[config.mk]
export PLATFORM = asap7
export DESIGN_NAME = wb_stage
export DESIGN_NICKNAME = d
export VERILOG_FILES = /design/src/rtl/wb_stage_pkg.sv /design/src/rtl/wb_pend_queue.sv /design/src/rtl/wb_stage.sv
export SDC_FILE = /design/constraint.sdc
export NUM_CORES = 1
export LEC_CHECK = 0
export ABC_AREA = 1
export BUFFER_PORTS_ARGS = -buffer_cell BUFx2_ASAP7_75t_R
export CORE_MARGIN = 0.75
export CORE_UTILIZATION = 58
export CORNER = BC
export DETAILED_ROUTE_END_ITERATION = 8
export GPL_ROUTABILITY_DRIVEN = 0
export MAX_ROUTING_LAYER = M5
export PLACE_DENSITY = 0.82
export SLEW_MARGIN = 10
export SYNTH_ARGS = -nofsm -noshare
export SYNTH_HDL_FRONTEND = slang
export SYNTH_SLANG_ARGS = --single-unit
[constraint.sdc]
# times in ps, capacitances in fF
create_clock -name clk -period 220 [get_ports clk]
set_clock_uncertainty 20 [all_clocks]
set_input_delay 22 -clock clk [delete_from_list [all_inputs] [get_ports clk]]
set_output_delay 22 -clock clk [all_outputs]
set_load 5 [all_outputs]
[src/rtl/wb_stage_pkg.sv]
// Shared register-file widths and write-back queue sizing.
package wb_stage_pkg;

    localparam int RegAddrBus = 5;
    localparam int RegDataBus = 32;
    localparam int WbQDepth   = 2;

    localparam logic [RegDataBus-1:0] ZeroWord  = '0;
    localparam logic [RegAddrBus-1:0] RegAddr_0 = '0;

endpackage

[src/rtl/wb_pend_queue.sv]
// Pending late-write FIFO: per-entry valid bit, kill-by-address,
// and two address lookups so decode can see outstanding writes.
module wb_pend_queue
    import wb_stage_pkg::*;
#(
    parameter int DW    = RegDataBus,
    parameter int AW    = RegAddrBus,
    parameter int DEPTH = WbQDepth
) (
    input  logic          clk,
    input  logic          rst,
    input  logic          push_i,
    input  logic [AW-1:0] push_addr_i,
    input  logic [DW-1:0] push_data_i,
    input  logic          pop_i,
    input  logic          kill_i,
    input  logic [AW-1:0] kill_addr_i,
    input  logic [AW-1:0] look1_i,
    input  logic [AW-1:0] look2_i,
    output logic          hit1_o,
    output logic          hit2_o,
    output logic          head_valid_o,
    output logic          head_occ_o,
    output logic [AW-1:0] head_addr_o,
    output logic [DW-1:0] head_data_o,
    output logic          ready_o,
    output logic          full_o
);

    localparam int PW = (DEPTH > 1) ? $clog2(DEPTH) : 1;
    localparam logic [PW:0] FULL = (PW+1)'(DEPTH);

    logic [DEPTH-1:0] vld_q, vld_d;
    logic [AW-1:0]    addr_q [DEPTH];
    logic [AW-1:0]    addr_d [DEPTH];
    logic [DW-1:0]    data_q [DEPTH];
    logic [DW-1:0]    data_d [DEPTH];
    logic [PW-1:0]    wptr_q, wptr_d;
    logic [PW-1:0]    rptr_q, rptr_d;
    logic [PW:0]      cnt_q, cnt_d;
    logic             keep;
    logic [DEPTH-1:0] m1, m2;

    // A push to $0, or to the address the stage is writing now, is
    // already superseded: complete the handshake but take no slot.
    assign keep = push_i && (push_addr_i != '0)
               && !(kill_i && (push_addr_i == kill_addr_i));

    always_comb begin
        vld_d  = vld_q;
        addr_d = addr_q;
        data_d = data_q;
        wptr_d = wptr_q;
        rptr_d = rptr_q;
        for (int i = 0; i < DEPTH; i++) begin
            if (kill_i && (addr_q[i] == kill_addr_i)) begin
                vld_d[i] = 1'b0;
            end
        end
        if (pop_i) begin
            vld_d[rptr_q] = 1'b0;
            rptr_d        = rptr_q + 1'b1;
        end
        if (keep) begin
            vld_d[wptr_q]  = 1'b1;
            addr_d[wptr_q] = push_addr_i;
            data_d[wptr_q] = push_data_i;
            wptr_d         = wptr_q + 1'b1;
        end
        cnt_d = cnt_q + {{PW{1'b0}}, keep} - {{PW{1'b0}}, pop_i};
    end

    always_ff @(posedge clk) begin
        if (!rst) begin
            vld_q  <= '0;
            wptr_q <= '0;
            rptr_q <= '0;
            cnt_q  <= '0;
            for (int i = 0; i < DEPTH; i++) begin
                addr_q[i] <= '0;
                data_q[i] <= '0;
            end
        end else begin
            vld_q  <= vld_d;
            addr_q <= addr_d;
            data_q <= data_d;
            wptr_q <= wptr_d;
            rptr_q <= rptr_d;
            cnt_q  <= cnt_d;
        end
    end

    always_comb begin
        m1 = '0;
        m2 = '0;
        for (int i = 0; i < DEPTH; i++) begin
            m1[i] = vld_q[i] && (addr_q[i] == look1_i);
            m2[i] = vld_q[i] && (addr_q[i] == look2_i);
        end
    end

    assign hit1_o       = rst && (look1_i != '0) && (|m1);
    assign hit2_o       = rst && (look2_i != '0) && (|m2);
    assign head_valid_o = vld_q[rptr_q];
    assign head_occ_o   = (cnt_q != '0);
    assign head_addr_o  = addr_q[rptr_q];
    assign head_data_o  = data_q[rptr_q];
    assign ready_o      = rst && (cnt_q < FULL);
    assign full_o       = rst && (cnt_q == FULL);

endmodule

[src/rtl/wb_stage.sv]
// Write-back stage: MEM/WB register plus merge of late multicycle
// results onto the single register-file write port.
module wb_stage
    import wb_stage_pkg::*;
#(
    parameter int DATA_W = RegDataBus,
    parameter int ADDR_W = RegAddrBus,
    parameter int QDEPTH = WbQDepth
) (
    input  logic              clk,
    input  logic              rst,
    input  logic              mem_wreg,
    input  logic [ADDR_W-1:0] mem_wd,
    input  logic [DATA_W-1:0] mem_wdata,
    input  logic              stall,
    input  logic              flush,
    input  logic              lr_valid,
    output logic              lr_ready,
    input  logic [ADDR_W-1:0] lr_addr,
    input  logic [DATA_W-1:0] lr_data,
    output logic              we,
    output logic [ADDR_W-1:0] waddr,
    output logic [DATA_W-1:0] wdata,
    input  logic [ADDR_W-1:0] raddr_1,
    input  logic [ADDR_W-1:0] raddr_2,
    output logic              pend_hit1,
    output logic              pend_hit2,
    output logic              q_full
);

    logic              wreg_q, wreg_d;
    logic [ADDR_W-1:0] wd_q, wd_d;
    logic [DATA_W-1:0] wdata_q, wdata_d;

    logic              kill, pop, push, rdy;
    logic              hv, occ;
    logic [ADDR_W-1:0] ha;
    logic [DATA_W-1:0] hd;

    always_comb begin
        wreg_d  = mem_wreg;
        wd_d    = mem_wd;
        wdata_d = mem_wdata;
        if (flush || stall) begin
            wreg_d  = 1'b0;
            wd_d    = '0;
            wdata_d = '0;
        end
    end

    always_ff @(posedge clk) begin
        if (!rst) begin
            wreg_q  <= 1'b0;
            wd_q    <= '0;
            wdata_q <= '0;
        end else begin
            wreg_q  <= wreg_d;
            wd_q    <= wd_d;
            wdata_q <= wdata_d;
        end
    end

    // Queued results are older than the stage write, so a stage write
    // to the same register makes them dead.
    assign kill     = wreg_q && (wd_q != '0);
    assign pop      = occ && (!hv || !wreg_q);
    assign push     = lr_valid && rdy;
    assign lr_ready = rdy;

    wb_pend_queue #(
        .DW    (DATA_W),
        .AW    (ADDR_W),
        .DEPTH (QDEPTH)
    ) u_q (
        .clk          (clk),
        .rst          (rst),
        .push_i       (push),
        .push_addr_i  (lr_addr),
        .push_data_i  (lr_data),
        .pop_i        (pop),
        .kill_i       (kill),
        .kill_addr_i  (wd_q),
        .look1_i      (raddr_1),
        .look2_i      (raddr_2),
        .hit1_o       (pend_hit1),
        .hit2_o       (pend_hit2),
        .head_valid_o (hv),
        .head_occ_o   (occ),
        .head_addr_o  (ha),
        .head_data_o  (hd),
        .ready_o      (rdy),
        .full_o       (q_full)
    );

    always_comb begin
        we    = 1'b0;
        waddr = '0;
        wdata = '0;
        if (rst) begin
            if (wreg_q) begin
                we    = 1'b1;
                waddr = wd_q;
                wdata = wdata_q;
            end else if (hv) begin
                we    = 1'b1;
                waddr = ha;
                wdata = hd;
            end
        end
    end

endmodule

==> flow_summary.json, run 1 <==
{
  "status": "finished with violations",
  "violations": "setup timing",
  "drc": 0,
  "fin_area_sq_um": 158.1,
  "antenna_left": 0,
  "worstPathRequired_ps": 178,
  "fmax_mhz": 3346,
  "mostFrequentLayoutCell": "BUFx2",
  "syn_inst": 824,
  "layout_common_cells": "BUFx2 (429), DFFHQNx1 (106), AOI21x1 (84)",
  "worst_slack_ps": -78.83,
  "share_seq_of_total_power_pct": 35.6,
  "root_buffer": "BUFx4",
  "coreArea_sq_um": 178.6,
  "num_vias": 9696,
  "swShare_pct": 27.60,
  "grt_max_degree": 77,
  "h-tree-depth": 4,
  "area_growth_pct": 48.49,
  "postSynthAreaPerCell_sq_um": 0.1292,
  "post_synth_num_cell_types": 28,
  "p_sw_mw": 0.6722,
  "start_util_pct": 59.62,
  "slew_viol_final": 0,
  "internal-power_mw": 1.763,
  "timing_worst_slew_pin_value_ps": 173.6,
  "grt_pass1_wl_um": 4085,
  "min_path_type": "in -> reg",
  "seq_area_frac_synth_pct": 32.31,
  "clk_path_buf_depth": 2,
  "path_class": "reg -> out",
  "power_mw": 2.436,
  "tritoncts": "done",
  "period_share_pct": 135.8,
  "multi_input_area_sq_um": 63.86,
  "io_pins": 132,
  "clockPowerShare_pct": 41.4,
  "worst_ir_drop_vdd_v": 0.006997,
  "rsz0062_at_grt": "true",
  "crit_arrival_ps": 257,
  "diodes": 0,
  "clock_latency_ps": 62,
  "finalSetupViolCount": 106,
  "die_y_um": 15.05,
  "final_nets": 1394,
  "final_util_pct": 88.54,
  "drt_iter0_drc": 225,
  "leakage_nw": 112.0,
  "netlist_area_sq_um": 106.5,
  "port-buffer-count": 131,
  "maxCapViolations": 0,
  "post-route-min-period_ps": 298.8,
  "cts_sinks": 118,
  "seqCellArea_sq_um": 34.60,
  "cellPowerDensity_mw_per_mm2": 15400,
  "wl_per_cell_um": 2.255,
  "first_global_vias": 8466,
  "drive_above_1_share_pct": 54.75,
  "first_pass_iters": 6,
  "synth_nets": 914,
  "place_area_sq_um": 117.7,
  "hold_violations": 0,
  "grt_use_total_pct": 18.23,
  "die_area_sq_um": 226.5,
  "numCtsBuffers": 17,
  "fillerInstances": 481,
  "endpoint_kind": "output pin",
  "cp-start-kind": "flop",
  "vias_per_cell": 6.852,
  "comb_power_share_pct": 23.1,
  "drt_wl_total_um": 3191,
  "place_hpwl_um": 1399,
  "yosys_warnings": 1,
  "timing.slew.headroom_pct": 45.76,
  "clk_pin_slew_worst_paths_ps": 11,
  "ys_ff_latch": 118,
  "crit_path_max_fanout": 74,
  "finalSetupTns_ps": -2742,
  "gr-total-overflow": 0,
  "chipWidth_um": 15.05,
  "num_rows": 49
}
-- stage by stage --
stage	setup WS (ps)	hold slack, ps	cells
2_1_floorplan	8.476	4.153	824
3_3_place_gp	6.839	15.70	1015
4_1_cts	-47.86	-38.37	1278
5_1_grt	-66.24	1.284	1415
6_report	-78.83	1.366	1415
3_5_place_dp	7.082	15.82	1015
-- kinds of logic (layout without fill, tap and decap cells) --
kind of cell              count (synthesis)  count (layout)  share of synthesized area [%]
and+or+nand+nor                         265             265                          27.29
AOI/OAI and AO/OA                       247             247                          25.52
buffers and inverters                   161             654                          9.912
DFF                                     118             118                          32.31
xor gates and xnor gates                 33              33                          4.970
-- power by group through the flow --
stage / Sequential [mW] / Clock (mW) / Combinational [mW]
finish: 0.866 / 1.01 / 0.562
global route: 0.867 / 1.03 / 0.577
CTS: 0.866 / 0.992 / 0.461
detailed placement: 0.889 / 0 / 0.360
global placement: 0.889 / 0 / 0.358
floorplan: 0.885 / 0 / 0.282
-- timing repair --
item	in CTS	in global routing
endpoints found under the setup margin	40	96
gates resized for setup	115	59
hold buffers	214	120
cloned	4	8
setup buffers	13	11
endpoints found under the hold margin	116	74
pin swaps	29	33
-- critical path, cell delays in order (launching register included) --
cell and delay (ps):
DFFHQNx2 47, BUFx24 27, AND3x1 32, OA21x2 18, BUFx6f 14
-- worst paths after layout --
check        depth (start not counted)                          end  slack, ps                   startpoint
max                                  4                    wdata[19]        -79            wreg_q$_SDFF_PP0_
min                                  5        wdata_q[5]$_SDFF_PP0_          1                        flush
max reg2reg                          9  u_q.data_q[20]$_SDFFE_PN0P_        -13           wd_q[0]$_SDFF_PP0_
min reg2reg                          3  u_q.data_q[35]$_SDFFE_PN0P_         24  u_q.data_q[35]$_SDFFE_PN0P_
-- cell type report --
cell class	instances	share of cell area (%)
Multi-Input combinational cell	545	40.38
Clock inverter	4	0.2028
Timing Repair Buffer	539	30.17
Sequential cell	118	21.88
Clock buffer	28	3.227
Inverter	83	2.333
Tap cell	98	1.807
-- state kept, by name, indices dropped and copies added, names as in the netlist --
| name | cells |
|---|---|
| u_q.addr_q | 10 |
| u_q.cnt_q | 2 |
| u_q.data_q | 64 |
| u_q.rptr_q | 1 |
| u_q.vld_q | 2 |
| u_q.wptr_q | 1 |
| wd_q | 5 |
| wdata_q | 32 |
| wreg_q | 1 |
-- synth_stat cells (all sizes together) --
master / instances / area share (%)
BUF: 78 / 6.5
OAI21: 80 / 8.8
NOR3: 1 / 0.15
OR4: 3 / 0.29
OR3: 1 / 0.082
NAND3: 77 / 12
OR5: 5 / 0.55
AO22: 2 / 0.25
AO21: 39 / 3.2
OA22: 1 / 0.14
INV: 83 / 3.4
AOI22: 1 / 0.14
DFFHQN: 118 / 32
AND3: 39 / 3.2
AND2: 39 / 3.2
OA21: 40 / 3.8
OR2: 1 / 0.082
XOR2: 9 / 1.4
XNOR2: 24 / 3.6
NAND2: 21 / 1.7
AOI21: 84 / 9.2
NOR2: 78 / 6.4
-- layer usage --
layer / part of all wire, % / vias up / wire length (um) / global-route usage, %
M7: 0 / - / 0 / -
M6: 0 / 0 / 0 / -
M5: 3.5 / 0 / 111 / 3.862
M4: 10 / 125 / 335 / 3.563
M3: 55 / 791 / 1754 / 31.05
M2: 31 / 5122 / 990 / 29.10
M1: - / 3658 / - / -
Note: power is estimated with default switching activity, not from simulation.
==> inputs of run 2 (changes only) <==
Settings changed: HOLD_SLACK_MARGIN set to 5.0.
==> flow_summary.json, run 2 (same netlist as run 1, synthesis figures left out) <==
{
  "maxCapViolations": 0,
  "share_seq_of_total_power_pct": 35.5,
  "swShare_pct": 27.64,
  "clock_latency_ps": 63,
  "tritoncts": "done",
  "worstPathRequired_ps": 178,
  "die_y_um": 15.05,
  "timing.rr.start": "u_q.wptr_q$_SDFFE_PN0P_",
  "status": "finished with violations",
  "place_inst": 1015,
  "drt_wl_total_um": 3375,
  "comb_power_share_pct": 23.4,
  "gr-total-overflow": 0,
  "drc": 0,
  "rrSetupSlack_ps": -58,
  "grt_max_degree": 77,
  "first_pass_iters": 4,
  "slew_viol_final": 0,
  "clockPowerShare_pct": 41.2,
  "drt_iter0_drc": 230,
  "worst_slack_ps": -64.97,
  "worst_ir_drop_vdd_v": 0.006325,
  "num_vias": 10170,
  "path_class": "reg -> out",
  "finalSetupTns_ps": -3924,
  "cp-start-kind": "flop",
  "finalSetupViolCount": 115,
  "clk_path_buf_depth": 2,
  "crit_path_max_fanout": 74,
  "r2r_end": "u_q.data_q[33]$_SDFFE_PN0P_",
  "internal-power_mw": 1.769,
  "leakage_nw": 113.0,
  "timing.slew.headroom_pct": 6.378,
  "violations": "setup timing",
  "drive_above_1_share_pct": 55.36,
  "final_util_pct": 89.27,
  "layout_common_cells": "BUFx2 (447), DFFHQNx1 (106), AOI21x1 (84)",
  "post-route-min-period_ps": 285.0,
  "coreArea_sq_um": 178.6,
  "area_growth_pct": 49.73,
  "startpoint": "wreg_q$_SDFF_PP0_",
  "first_global_vias": 8466,
  "io_pins": 132,
  "period_share_pct": 129.5,
  "critical_path.endpoint": "wdata[19]",
  "hold_violations": 0,
  "grt_pass1_wl_um": 4085,
  "reg2regPathDepth": 3,
  "crit_arrival_ps": 243,
  "start_util_pct": 59.62,
  "h-tree-depth": 4,
  "num_rows": 49,
  "largest_reg_flops": 64,
  "diodes": 0,
  "numCtsBuffers": 17,
  "final_nets": 1412,
  "antenna_left": 0,
  "instances_no_fill": 1433,
  "endpoint_kind": "output pin",
  "top_register": "u_q.data_q",
  "min_path_type": "in -> reg",
  "fmax_mhz": 3509,
  "wl_per_cell_um": 2.355,
  "fillerInstances": 492,
  "p_sw_mw": 0.6756,
  "reg_top3": "u_q.data_q: 64 flops, wdata_q: 32 flops, u_q.addr_q: 10 flops",
  "cellPowerDensity_mw_per_mm2": 15330,
  "mostFrequentLayoutCell": "BUFx2",
  "chipWidth_um": 15.05,
  "clk_pin_slew_worst_paths_ps": 11,
  "place_hpwl_um": 1399,
  "die_area_sq_um": 226.5,
  "grt_use_total_pct": 18.23,
  "root_buffer": "BUFx4",
  "vias_per_cell": 7.095,
  "timing_worst_slew_pin_value_ps": 299.6,
  "cts_sinks": 118,
  "rsz0062_at_grt": "true",
  "port-buffer-count": 131
}
-- run 2: changes by cell type in the layout (fill, tap and decap cells not counted) --
cell,previous run,this run
BUFx2,429,447
-- run 2: power groups by stage --
stage | Clock [mW] | Combinational [mW] | Sequential [mW]
3_3_place_gp | 0 | 0.358 | 0.889
2_1_floorplan | 0 | 0.282 | 0.885
4_1_cts | 0.992 | 0.461 | 0.866
5_1_grt | 1.03 | 0.584 | 0.867
6_report | 1.01 | 0.572 | 0.867
3_5_place_dp | 0 | 0.360 | 0.889
-- run 2: how the worst min path moves through the flow --
stage | slack [ps] | to | cells past startpoint | from
after floorplan | 4 | wd_q[0]$_SDFF_PP0_ | 1 | mem_wd[0]
after global placement | 16 | wdata_q[6]$_SDFF_PP0_ | 2 | mem_wdata[6]
after detailed placement | 16 | wdata_q[17]$_SDFF_PP0_ | 2 | mem_wdata[17]
after CTS | -38 | u_q.data_q[58]$_SDFFE_PN0P_ | 3 | lr_data[26]
after global routing | 5 | u_q.addr_q[6]$_SDFFE_PN0P_ | 6 | lr_addr[1]
final | 7 | u_q.addr_q[6]$_SDFFE_PN0P_ | 6 | lr_addr[1]
-- run 2: timing repair --
| item | in CTS | in global routing |
|---|---|---|
| endpoints found under the hold margin | 118 | 82 |
| setup buffers | 13 | 11 |
| gates cloned | 4 | 8 |
| resized for setup | 115 | 59 |
| endpoints found under the setup margin | 40 | 96 |
| hold buffers | 214 | 138 |
| pin swaps | 29 | 33 |
-- run 2: through the flow --
step	power [mW]	setup WS [ps]	cell area, sq um	hold WS [ps]
2_1_floorplan	1.167	8.476	106.5	4.153
3_3_place_gp	1.247	6.839	117.7	15.70
3_5_place_dp	1.250	7.082	117.7	15.82
4_1_cts	2.319	-47.86	144.0	-38.37
5_1_grt	2.477	-67.37	159.4	4.729
6_report	2.444	-64.97	159.4	7.261
-- run 2: layout make-up --
type | count | area, sq um | share of cell area (%)
Timing Repair Buffer | 557 | 49.02 | 30.74
Tap cell | 98 | 2.858 | 1.792
Sequential cell | 118 | 34.60 | 21.70
Multi-Input combinational cell | 545 | 63.86 | 40.05
Inverter | 83 | 3.689 | 2.313
Clock inverter | 4 | 0.3208 | 0.2012
Clock buffer | 28 | 5.103 | 3.200
-- run 2: critical path: stages (launching register included) --
cell and delay (ps):
DFFHQNx2 48, BUFx24 27, AND3x1 29, OA21x2 18, BUFx6f 14
-- run 2: metal layers --
| metal | share of wire, % | global-route usage, % | vias up | wire length, um |
|---|---|---|---|---|
| M3 | 55 | 31.05 | 823 | 1867 |
| M5 | 3.6 | 3.862 | 0 | 122 |
| M6 | 0 | - | 0 | 0 |
| M4 | 10 | 3.563 | 146 | 342 |
| M2 | 31 | 29.10 | 5504 | 1042 |
| M1 | - | - | 3694 | - |
| M7 | 0 | - | - | 0 |
==> inputs of run 3 (changes only) <==
Clock period 220 ps to 275 ps, I/O delays scaled along.
==> flow_summary.json, run 3 (same netlist as run 1, synthesis figures left out) <==
{
  "status": "finished with violations",
  "violations": "setup timing",
  "cellPowerDensity_mw_per_mm2": 13490,
  "numCtsBuffers": 17,
  "hold_depth": 6,
  "endpoint_kind": "flop",
  "post-route-min-period_ps": 291.7,
  "wl_per_cell_um": 2.002,
  "drt_iter0_drc": 222,
  "chipWidth_um": 15.05,
  "grt_max_degree": 75,
  "drc": 0,
  "drive_above_1_share_pct": 53.14,
  "place_hpwl_um": 1360,
  "timing.slew.headroom_pct": 13.10,
  "port-buffer-count": 131,
  "hold_path_end": "wdata_q[9]$_SDFF_PP0_",
  "cts_sinks": 118,
  "reg2regPathDepth": 5,
  "h-tree-depth": 4,
  "clock_latency_ps": 62,
  "timing_worst_slew_pin_value_ps": 278.1,
  "finalSetupTns_ps": -182.5,
  "clk_pin_slew_worst_paths_ps": 12,
  "finalSetupViolCount": 26,
  "clockPowerShare_pct": 46.9,
  "share_seq_of_total_power_pct": 33.7,
  "area_growth_pct": 43.21,
  "die_y_um": 15.05,
  "period_share_pct": 106.1,
  "comb_power_share_pct": 19.4,
  "final_nets": 1413,
  "reg_top3": "u_q.data_q: 64 flops, wdata_q: 32 flops, u_q.addr_q: 10 flops",
  "diodes": 0,
  "first_pass_iters": 4,
  "fillerInstances": 623,
  "worst_slack_ps": -16.74,
  "coreArea_sq_um": 178.6,
  "final_util_pct": 85.39,
  "first_global_vias": 7935,
  "maxCapViolations": 0,
  "swShare_pct": 26.51,
  "clk_path_buf_depth": 2,
  "path_class": "reg -> reg",
  "crit_arrival_ps": 328,
  "grt_use_total_pct": 16.67,
  "tritoncts": "done",
  "num_vias": 9581,
  "cp-start-kind": "flop",
  "hold_ws_ps": 7.472,
  "grt_pass1_wl_um": 3771,
  "slew_viol_final": 0,
  "layout_common_cells": "BUFx2 (514), DFFHQNx1 (115), AOI21x1 (84)",
  "timing.rr.start": "u_q.wptr_q$_SDFFE_PN0P_",
  "hold_violations": 0,
  "vias_per_cell": 6.681,
  "p_sw_mw": 0.5456,
  "largest_reg_flops": 64,
  "drt_wl_total_um": 2871,
  "start_util_pct": 59.62,
  "worstPathRequired_ps": 311,
  "io_pins": 132,
  "die_area_sq_um": 226.5,
  "fmax_mhz": 3428,
  "worst_ir_drop_vdd_v": 0.005527,
  "hold_path.startpoint": "mem_wdata[9]",
  "rrSetupSlack_ps": -17,
  "num_rows": 49,
  "top_register": "u_q.data_q",
  "gr-total-overflow": 0,
  "place_inst": 996,
  "root_buffer": "BUFx4",
  "leakage_nw": 101.9,
  "min_path_type": "in -> reg",
  "internal-power_mw": 1.512,
  "crit_path_max_fanout": 61,
  "r2r_end": "u_q.data_q[53]$_SDFFE_PN0P_",
  "antenna_left": 0,
  "rsz0062_at_grt": "true",
  "instances_no_fill": 1434,
  "mostFrequentLayoutCell": "BUFx2"
}
[run 3: changes by cell type in the layout (fill, tap and decap cells not counted), sizes merged]
| cell | delta |
|---|---|
| BUF | -2 |
| CKINVDC | +1 |
| INV | +2 |
[run 3: power groups by stage]
| stage | clock network (mW) | registers [mW] | logic [mW] |
|---|---|---|---|
| after floorplan | 0 | 0.708 | 0.226 |
| after global routing | 0.988 | 0.694 | 0.411 |
| after global placement | 0 | 0.713 | 0.269 |
| after detailed placement | 0 | 0.713 | 0.270 |
| final | 0.965 | 0.693 | 0.399 |
| after CTS | 0.966 | 0.693 | 0.332 |
[run 3: worst max-delay path by stage]
| stage | start | to | slack, ps |
|---|---|---|---|
| after CTS | u_q.rptr_q$_SDFFE_PN0P_ | wdata[11] | 0.6 |
| after detailed placement | wd_q[1]$_SDFF_PP0_ | u_q.wptr_q$_SDFFE_PN0P_ | 45 |
| after global routing | u_q.rptr_q$_SDFFE_PN0P_ | wdata[26] | -16 |
| after floorplan | u_q.rptr_q$_SDFFE_PN0P_ | wdata[27] | 58 |
| final | u_q.wptr_q$_SDFFE_PN0P_ | u_q.data_q[53]$_SDFFE_PN0P_ | -17 |
| after global placement | wd_q[1]$_SDFF_PP0_ | u_q.wptr_q$_SDFFE_PN0P_ | 46 |
[run 3: per-layer routing]
metal	GRT usage, %	routed length, um	vias up
M7	-	0	-
M6	-	0	0
M5	3.097	88	0
M4	3.685	257	106
M3	26.77	1554	622
M2	28.56	971	5143
M1	-	-	3710
[run 3: critical path, stage by stage (launching register included)]
cell and delay [ps]:
DFFHQNx3 54, BUFx6f 25, NAND3x1 58, BUFx2 22, AOI21x1 6, BUFx2 18
[run 3: cell type report]
class | count | area [sq um] | share of cell area [%]
sequential | 118 | 34.47 | 22.60
timing repair buffer | 558 | 42.98 | 28.18
clock inverter | 7 | 0.9040 | 0.5927
tap | 98 | 2.858 | 1.874
multi-input combinational | 545 | 61.59 | 40.38
inverter | 83 | 3.689 | 2.419
clock buffer | 25 | 6.022 | 3.948
[run 3: what timing repair did]
| action | 4_1_cts | 5_1_grt |
|---|---|---|
| gates resized for setup | 11 | 41 |
| hold endpoints to repair | 114 | 84 |
| setup endpoints to repair | 38 | 37 |
| hold buffers | 208 | 193 |
| cloned | 1 | 0 |
| pin swaps | 1 | 0 |
| setup buffers | 4 | 0 |
[run 3: through the flow]
| step | worst slack, ps | power (mW) | cell area [sq um] |
|---|---|---|---|
| floorplan | 57.98 | 0.9339 | 106.5 |
| global placement | 45.57 | 0.9814 | 114.6 |
| global route | -16.21 | 2.093 | 152.5 |
| detailed placement | 44.63 | 0.9829 | 114.6 |
| CTS | 0.6083 | 1.990 | 137.5 |
| finish | -16.74 | 2.058 | 152.5 |
